--- config.mk ---
export PLATFORM = ihp-sg13g2
export DESIGN_NAME = time_field_counter
export DESIGN_NICKNAME = d
export VERILOG_FILES = /design/src/rtl/time_field_counter.sv
export SDC_FILE = /design/constraint.sdc
export NUM_CORES = 1
export LEC_CHECK = 0
export BUFFER_PORTS_ARGS = -buffer_cell sg13g2_buf_2
export CAP_MARGIN = 20
export CORE_ASPECT_RATIO = 1.4
export CORE_MARGIN = 20
export CORE_UTILIZATION = 45
export DETAILED_ROUTE_END_ITERATION = 6
export GPL_TIMING_DRIVEN = 0
export PLACE_DENSITY = 0.66
export SYNTH_ARGS = -nofsm -noshare
export SYNTH_HDL_FRONTEND = slang
export SYNTH_SLANG_ARGS = --single-unit
--- constraint.sdc ---
create_clock -name clk -period 2.76 [get_ports clk]
set_input_delay 0.138 -clock clk [delete_from_list [all_inputs] [get_ports clk]]
set_output_delay 0.138 -clock clk [all_outputs]
set_load 0.02 [all_outputs]
--- src/rtl/time_field_counter.sv ---
// rtl/time_field_counter.sv - one field of a clock/alarm chain with carry, alarm match and BCD display
module time_field_counter #(
  parameter int WIDTH   = 6,
  parameter int MODULUS = 24,
  parameter int MIN_VAL = 0
) (
  input  logic             clk,
  input  logic             rst,
  input  logic             tick_in,
  input  logic             set_en,
  input  logic [WIDTH-1:0] set_val,
  input  logic             alarm_wr,
  input  logic [WIDTH-1:0] alarm_val,
  input  logic             alarm_en,
  input  logic             show_alarm,
  output logic [WIDTH-1:0] value,
  output logic [WIDTH-1:0] alarm_reg,
  output logic             carry_out,
  output logic             alarm_hit,
  output logic             set_err,
  output logic [3:0]       digit0,
  output logic [3:0]       digit1
);

  localparam logic [WIDTH-1:0] MIN_V = WIDTH'(MIN_VAL);
  localparam logic [WIDTH-1:0] MAX_V = WIDTH'(MIN_VAL + MODULUS - 1);
  localparam logic [WIDTH:0]   MIN_X = (WIDTH+1)'(MIN_VAL);
  localparam logic [WIDTH:0]   MOD_X = (WIDTH+1)'(MODULUS);

  // Range check as an offset from MIN_VAL: values below MIN_VAL wrap to a
  // large offset in the extra bit, so a single unsigned compare covers both ends.
  function automatic logic is_legal(input logic [WIDTH-1:0] v);
    logic [WIDTH:0] off;
    off = {1'b0, v} - MIN_X;
    return off < MOD_X;
  endfunction

  logic             set_ok;
  logic             alarm_ok;
  logic             wrap;
  logic [WIDTH-1:0] next_tick;
  logic [WIDTH-1:0] src;

  // Legality of the load values, tick successor and display source selection
  always_comb begin
    set_ok    = is_legal(set_val);
    alarm_ok  = is_legal(alarm_val);
    wrap      = (value == MAX_V);
    next_tick = wrap ? MIN_V : value + 1'b1;
    src       = show_alarm ? alarm_reg : value;
  end

  // Live value with set-over-tick priority; carry and alarm match only on ticks
  always_ff @(posedge clk) begin
    if (rst) begin
      value     <= MIN_V;
      carry_out <= 1'b0;
      alarm_hit <= 1'b0;
    end else begin
      carry_out <= 1'b0;
      alarm_hit <= 1'b0;
      if (set_en) begin
        if (set_ok) begin
          value <= set_val;
        end
      end else if (tick_in) begin
        value     <= next_tick;
        carry_out <= wrap;
        alarm_hit <= alarm_en && (next_tick == alarm_reg);
      end
    end
  end

  // Alarm register, compared above before any same-cycle write lands
  always_ff @(posedge clk) begin
    if (rst) begin
      alarm_reg <= MIN_V;
    end else if (alarm_wr && alarm_ok) begin
      alarm_reg <= alarm_val;
    end
  end

  // Single error pulse when either load of this cycle is out of range
  always_ff @(posedge clk) begin
    if (rst) begin
      set_err <= 1'b0;
    end else begin
      set_err <= (set_en && !set_ok) || (alarm_wr && !alarm_ok);
    end
  end

  // BCD digits registered from the current registered source
  always_ff @(posedge clk) begin
    if (rst) begin
      digit0 <= 4'd0;
      digit1 <= 4'd0;
    end else begin
      digit0 <= 4'(src % 10);
      digit1 <= 4'(src / 10);
    end
  end

endmodule

==> metrics.txt, run 1 <==
Avg Cell Area, Syn about 14 µm²; Worst Path Max Fanout 8; Vias/cell around 5.5; Placed Instances around 270; n_taps 0; core area around 6000 µm²; Chip Width about 110 µm; post-place instance area ~3500 µm²; Residual DRC 0; top-count cell post-synth a21oi_1; CP required 2.81 ns; leak pwr 169 nW; yosys warns 1; crit share post-route 0.475; RSZ-0062 raised after global routing no; r2r startpoint value[1]; area of the mapped netlist around 2900 µm²; Worst-Skew Late Latency ~0.2 ns; wl on Metal2 3.73 mm; total gr overflow 0; status completed; Total Wirelength 6.13 mm; R2R Path End digit0[3]; first drt pass iteration count 4; vias in the first global route between 1000 and 1500; n_diodes 0; top cell type by total area after synthesis dfrbpq_1; post-synthesis cell count between 150 and 200; DPL Wire Length between 5 and 6 mm; first-pass GRT wire length about 9.3 mm; H-tree depth 2; CTS tree done; final setup margin between 1 and 1.5 ns; fin cells between 200 and 300; PortBufs 39; row cnt 24; drt wl/cell ~22 µm; data arrival time of the worst path roughly 1.4 ns; initial antenna violation count 0; Post-synth top flop dfrbpq_1; total track usage 0.0604; final setup fails 0; setup TNS 0 ns; Max Transition Viols Final 0; Fillers around 380; Seq/Total Area, Yosys 0.374; HP Class input pin to register; I/O Pins between 40 and 50; Sink Count 22; max-fanout violation count 0; Pwr Density a little over 200 nW/µm²; Clock transition at path regs roughly 0.050 ns; fin crit period roughly 1.3 ns; nets 297; GP Congestion about 0.55; Final Skew ~0.010 ns; Clock Path Buffers 2; root buffer cell buf_4; CP Launch Type register; final hold violation count 0; register bit total from synthesis 22; wire length on Metal4 154 µm; 1st-iter DRT viols roughly 120; most frequent cells after synthesis a21oi_1 (28), dfrbpq_1 (22), nand2_1 (20); maxcap violations 0; Metal3 routed WL ~2.2 mm; Setup CP Type register to register; reg-to-reg slack, setup 1.45 ns; total setup buffers inserted after CTS 0; Max VDD drop between 2000 and 2500 µV; layout cell share with drive strength beyond 1 0.212; post-synthesis cell type count 37; Least-Margin Pin Slew ~0.30 ns; Starting Density 0.473; CP Capture Point digit0[3]; pre-CTS setup slack 1.29 ns; total die area ~14000 µm²; Critical Path End Type register; Num CTS Buffers 5; largest cells by area after synthesis dfrbpq_1 (37%), a21oi_1 (8.8%), nand2_1 (5.0%); chip height roughly 130 µm; Max Fclk 763 MHz; Yosys top cell area share 0.374; slew margin rel. 0.882; design area about 3600 µm²; Hold Buf Count CTS 0; Final ANT Viol Nets 0; area growth from synthesis to layout 23.5%; number of gates resized after cts 0; Register-to-Register Path Depth 7; largest net degree at the start of global routing 9; min-delay src alarm_val[0]; crit path from value[1]; DR vias 1524
[metal layers]
metal,vias to the layer above,part of all wire,global-route usage
Metal5,-,0,0
Metal4,0,0.025,0
Metal3,25,0.37,0.0790
Metal2,642,0.61,0.173
Metal1,857,-,-
[cells in the final DEF (no fill, tap or decap), types with 4 or more instances in the layout]
cell type	count
a21oi_1	28
a221oi_1	5
buf_1	20
buf_2	40
buf_4	6
dfrbpq_1	22
inv_1	5
mux2_1	4
nand2_1	20
nand2b_1	12
nand3_1	10
nand3b_1	4
nor2_1	13
nor2b_1	7
nor3_1	10
o21ai_1	11
tiehi	22
[kinds of logic after synthesis]
kind of cell           synth area share
AND/OR/NAND/NOR                   0.303
AO/OA/AOI/OAI                     0.178
flip-flops                        0.374
buffers and inverters            0.0686
multiplexers                     0.0460
XOR/XNOR                         0.0252
other                           0.00504
[power by group]
part	internal [mW]	switching, mW
logic	0.0550	0.0644
registers	0.447	0.00750
clock network	0.0690	0.0750
total	0.571	0.147
[layout make-up]
class / instances / area (µm²) / share of cell area
Tie cell: 23 / 167 / 0.0469
Timing Repair Buffer: 51 / 441 / 0.124
Clock inverter: 2 / 10.9 / 0.00306
Inverter: 4 / 23.6 / 0.00663
Buffer: 13 / 174 / 0.0490
Multi-Input combinational cell: 158 / 1590 / 0.447
Sequential cell: 22 / 1080 / 0.303
Clock buffer: 5 / 72.6 / 0.0204
[worst min-delay path by stage]
stage | end | slack, ns | cells after the start
2_1_floorplan | alarm_reg[5] | 0.21 | 1
6_report | alarm_reg[0] | 0.11 | 3
3_3_place_gp | alarm_reg[2] | 0.32 | 3
5_1_grt | alarm_reg[2] | 0.10 | 3
3_5_place_dp | alarm_reg[2] | 0.32 | 3
4_1_cts | alarm_reg[2] | 0.11 | 3
[worst max-delay path: stages (launching register included)]
cell      delay (ns)
dfrbpq_1        0.27
mux2_1          0.15
buf_8           0.08
buf_1           0.19
nand2_1         0.14
nor2_1          0.12
nor2_1          0.06
a221oi_1        0.14
[per-stage QoR]
step	hold WS (ns)	util	total power, mW
floorplan	0.209	-	0.541
global placement	0.316	0.556	0.575
detailed placement	0.319	0.570	0.580
CTS	0.110	0.584	0.724
global route	0.104	0.584	0.748
finish	0.115	0.584	0.718
Note: power is estimated with default switching activity, not from simulation.
==> run 2: changes to the inputs <==
- clock period: 2.76 -> 1.4 ns (I/O delays scaled with it)
==> metrics.txt, run 2 (same netlist as run 1, synthesis figures left out) <==
nets 297; setup TNS 0 ns; Starting Density 0.473; row cnt 24; Worst-Skew Late Latency 0.20 ns; r2r startpoint value[0]; slew margin rel. 0.882; layout cell share with drive strength beyond 1 0.216; Critical Path End Type register; first drt pass iteration count 4; CP required ~1.5 ns; RSZ-0062 raised after global routing no; vias in the first global route about 1500; total gr overflow 0; first-pass GRT wire length around 9.3 mm; 1st-iter DRT viols 120; Vias/cell 5.51; crit share post-route 0.904; Worst Path Max Fanout 8; largest net degree at the start of global routing 9; final setup fails 0; DR vias between 1500 and 2000; Hold Buf Count CTS 0; HP Class input pin to register; Buffers & Inverters on Critical Path 3; area growth from synthesis to layout 23.6%; min-delay src alarm_val[0]; Max Transition Viols Final 0; n_diodes 0; I/O Pins 42; final hold violation count 0; crit path from value[0]; WHS about 0.047 ns; GP Congestion about 0.55; root buffer cell buf_4; Cell Chain, Critical Path buf_4, buf_1, nand3_1, buf_1, a21oi_1, nor3_1, nor4_1, and3_1; DPL Wire Length approximately 5.0 mm; Pwr Density ~400 nW/µm²; total track usage 0.0604; leak pwr about 170 nW; PortBufs 39; Least-Margin Pin Slew between 0.2 and 0.3 ns; chip height between 100 and 150 µm; Num CTS Buffers 5; Sink Count 22; max-fanout violation count 0; n_taps 0; commonest non-fill, non-tap cell in the layout buf_2; Residual DRC 0; initial antenna violation count 0; total die area between 10000 and 15000 µm²; Final Skew 0.0101 ns; Chip Width between 100 and 150 µm; Total Wirelength about 6.1 mm; Clock Path Buffers 2; maxcap violations 0; critical path's top delay family simple AND/OR/NAND/NOR gates; Setup CP Type register to register; Max Fclk between 700 and 800 MHz; Slowest-stage cell, CP dfrbpq_1; Slowest Stage Delay on Critical Path approximately 0.19 ns; total setup buffers inserted after CTS 0; CP Launch Type register; CTS tree done; status completed; data arrival time of the worst path 1.34 ns; fin crit period 1.26 ns; Clock transition at path regs ~0.040 ns; Fillers between 300 and 400; Max VDD drop ~4800 µV; drt wl/cell approximately 22 µm; core area 6100 µm²; H-tree depth 2; Final ANT Viol Nets 0; Crit path top cell by count buf_1; commonest cells after routing, fill and taps aside buf_2 (41), a21oi_1 (28), dfrbpq_1 (22), tiehi (22), nand2_1 (20)
run 2: cell types whose count changed in the layout (fill, tap and decap cells not counted):
cell and delta:
buf_1 -1, buf_2 +1
run 2: power breakdown:
group	switching, mW	internal, mW	total (mW)
sequential	0.0148	0.881	0.896
clock	0.147	0.136	0.284
combinational	0.127	0.109	0.236
total	0.289	1.13	1.42
run 2: metal layers:
metal	global-route usage	wire length (µm)	vias up
Metal1	-	-	858
Metal3	0.0790	2230	34
Metal5	0	0	-
Metal2	0.173	3730	640
Metal4	0	154	0
run 2: final timing paths:
| kind | to | slack (ns) | depth (start not counted) |
|---|---|---|---|
| worst max-delay path | alarm_hit | 0.14 | 8 |
| worst min-delay path | alarm_reg[0] | 0.05 | 3 |
| worst max register to register | alarm_hit | 0.14 | 8 |
| worst min register to register | alarm_reg[2] | 0.35 | 2 |
run 2: through the flow:
stage | area, µm² | std cells | setup WS, ns | utilization | power [mW]
after floorplan | 3030 | 220 | 0.355 | - | 1.07
after detailed placement | 3470 | 271 | -0.0000846 | 0.570 | 1.14
final | 3560 | 278 | 0.135 | 0.584 | 1.42
after CTS | 3560 | 278 | 0.0835 | 0.584 | 1.43
after global routing | 3560 | 278 | 0.0385 | 0.584 | 1.48
after global placement | 3390 | 259 | 0.321 | 0.556 | 1.13
run 2: timing repair:
item,in CTS,in global routing
hold endpoints to repair,0,0
gates resized for setup,0,1
setup endpoints to repair,0,1
run 2: layout make-up:
class	instances	area, µm²	area share
plain buffers	13	174	0.0489
clock buffers	5	72.6	0.0204
clock inverters	2	10.9	0.00306
inverters	4	23.6	0.00663
multi-input cells	158	1590	0.447
flip-flops and latches	22	1080	0.303
tie cells	23	167	0.0469
repair buffers	51	443	0.124
run 2: worst min-delay path, stage by stage:
cell	delay, ns
buf_2	0.06
nand3_1	0.03
a21oi_1	0.05
==> run 3: changes to the inputs <==
- SETUP_SLACK_MARGIN: default -> 0.2
==> metrics.txt, run 3 (same netlist as run 1, synthesis figures left out) <==
slew margin rel. 0.882; final hold violation count 0; first-pass GRT wire length between 9 and 10 mm; Num CTS Buffers 5; row cnt 24; initial antenna violation count 0; n_taps 0; Pwr Density 390 nW/µm²; status completed; crit share post-route 0.835; chip height approximately 130 µm; Total Wirelength 6.32 mm; Residual DRC 0; Slowest Stage Delay on Critical Path between 0.2 and 0.25 ns; Worst-Skew Late Latency approximately 0.20 ns; Max VDD drop just under 3000 µV; I/O Pins 42; vias in the first global route roughly 1500; Buffers & Inverters on Critical Path 2; crit path from value[4]; fin crit period roughly 1.2 ns; Register-to-Register Path Depth 6; DPL Wire Length 5.05 mm; first drt pass iteration count 4; GP Congestion around 0.55; PortBufs 39; critical path's top delay family simple AND/OR/NAND/NOR gates; Fillers between 300 and 400; Final ANT Viol Nets 0; Critical Path End Type register; Worst Path Max Fanout 8; CP Launch Type register; Max Transition Viols Final 0; Final Skew 0.00974 ns; n_diodes 0; commonest non-fill, non-tap cell in the layout buf_2; CP Capture Point alarm_hit; design area between 3000 and 4000 µm²; Setup CP Type register to register; area growth from synthesis to layout 26.5%; reg-to-reg slack, setup around 0.23 ns; drt wl/cell between 20 and 25 µm; total gr overflow 0; total track usage 0.0604; post-place instance area about 3500 µm²; nets between 300 and 400; total die area approximately 14000 µm²; commonest cells after routing, fill and taps aside buf_2 (46), a21oi_1 (28), buf_1 (22), tiehi (22), nand2_1 (19); Clock transition at path regs around 0.040 ns; Least-Margin Pin Slew just under 0.3 ns; r2r startpoint value[4]; Cell Chain, Critical Path buf_1, buf_1, mux2_1, o21ai_1, nor4_1, and3_1; Multi-input gate area approximately 1600 µm²; layout cell share with drive strength beyond 1 0.255; Chip Width between 100 and 150 µm; Finished Core Util 0.598; Max Fclk approximately 860 MHz; Starting Density 0.473; leak pwr between 150 and 200 nW; core area 6100 µm²; DR vias between 1500 and 2000; Clock Path Buffers 2; H-tree depth 2; root buffer cell buf_4; maxcap violations 0; Crit path top cell by count buf_1; CTS tree done; 1st-iter DRT viols about 130; Slowest-stage cell, CP dfrbpq_1; FF+latch area roughly 1100 µm²; largest net degree at the start of global routing 9; RSZ-0062 raised after global routing yes; R2R Path End alarm_hit; CP required between 1 and 1.5 ns; Stages on worst setup path 6; Sink Count 22; max-fanout violation count 0; final setup fails 0; Vias/cell 5.56; data arrival time of the worst path 1.24 ns; HP Class input pin to register
## run 3: cell count changes in the layout (fill, tap and decap cells not counted)
cell	delta
and3_1	-1
and3_2	+1
buf_1	+3
buf_2	+5
dfrbpq_1	-5
dfrbpq_2	+5
nand2_1	-1
nand2_2	+1
nand2b_1	-1
nand2b_2	+1
## run 3: how the worst min path moves through the flow
stage                            start      endpoint  slack (ns)  depth (start not counted)
after floorplan               alarm_wr  alarm_reg[5]        0.14                          1
after global placement    alarm_val[2]  alarm_reg[2]        0.25                          3
after detailed placement  alarm_val[2]  alarm_reg[2]        0.25                          3
after CTS                 alarm_val[2]  alarm_reg[2]        0.04                          3
after global routing      alarm_val[2]  alarm_reg[2]        0.04                          3
final                     alarm_val[0]  alarm_reg[0]        0.05                          3
## run 3: metal layers
layer	up-vias	global-route usage	wire length, µm
Metal1	867	-	-
Metal2	666	0.174	3710
Metal3	58	0.0787	2300
Metal4	0	0	309
Metal5	-	0	0
## run 3: timing repair
| item | CTS | global route |
|---|---|---|
| setup buffers | 0 | 8 |
| endpoints found under the hold margin | 0 | 0 |
| hold buffers | 0 | 0 |
| gates resized for setup | 5 | 9 |
| setup endpoints to repair | 4 | 6 |
| pin swaps | 0 | 3 |
## run 3: layout make-up
type	instances	share of cell area
multi-input combinational	158	0.439
sequential	22	0.298
timing repair buffer	59	0.139
buffer	13	0.0483
tie	23	0.0458
clock buffer	5	0.0199
inverter	4	0.00647
clock inverter	2	0.00299
## run 3: power by group
group / total [mW] / switching [mW] / internal, mW
Clock: 0.282 / 0.146 / 0.136
Sequential: 0.897 / 0.0136 / 0.884
Combinational: 0.244 / 0.131 / 0.113
Total: 1.42 / 0.290 / 1.13
## run 3: stage by stage
step	setup WS, ns	std cells	total power, mW	TNS [ns]	hold WS, ns
after floorplan	0.355	220	1.07	0	0.141
after global placement	0.321	259	1.13	0	0.248
after detailed placement	-0.0000846	271	1.14	-0.0000846	0.251
after CTS	0.220	278	1.43	0	0.0417
after global routing	0.159	286	1.48	0	0.0361
final	0.231	286	1.42	0	0.0480
## run 3: tightest hold or removal path: stages
cell and delay, ns:
buf_2 0.06, nand3_1 0.03, a21oi_1 0.05
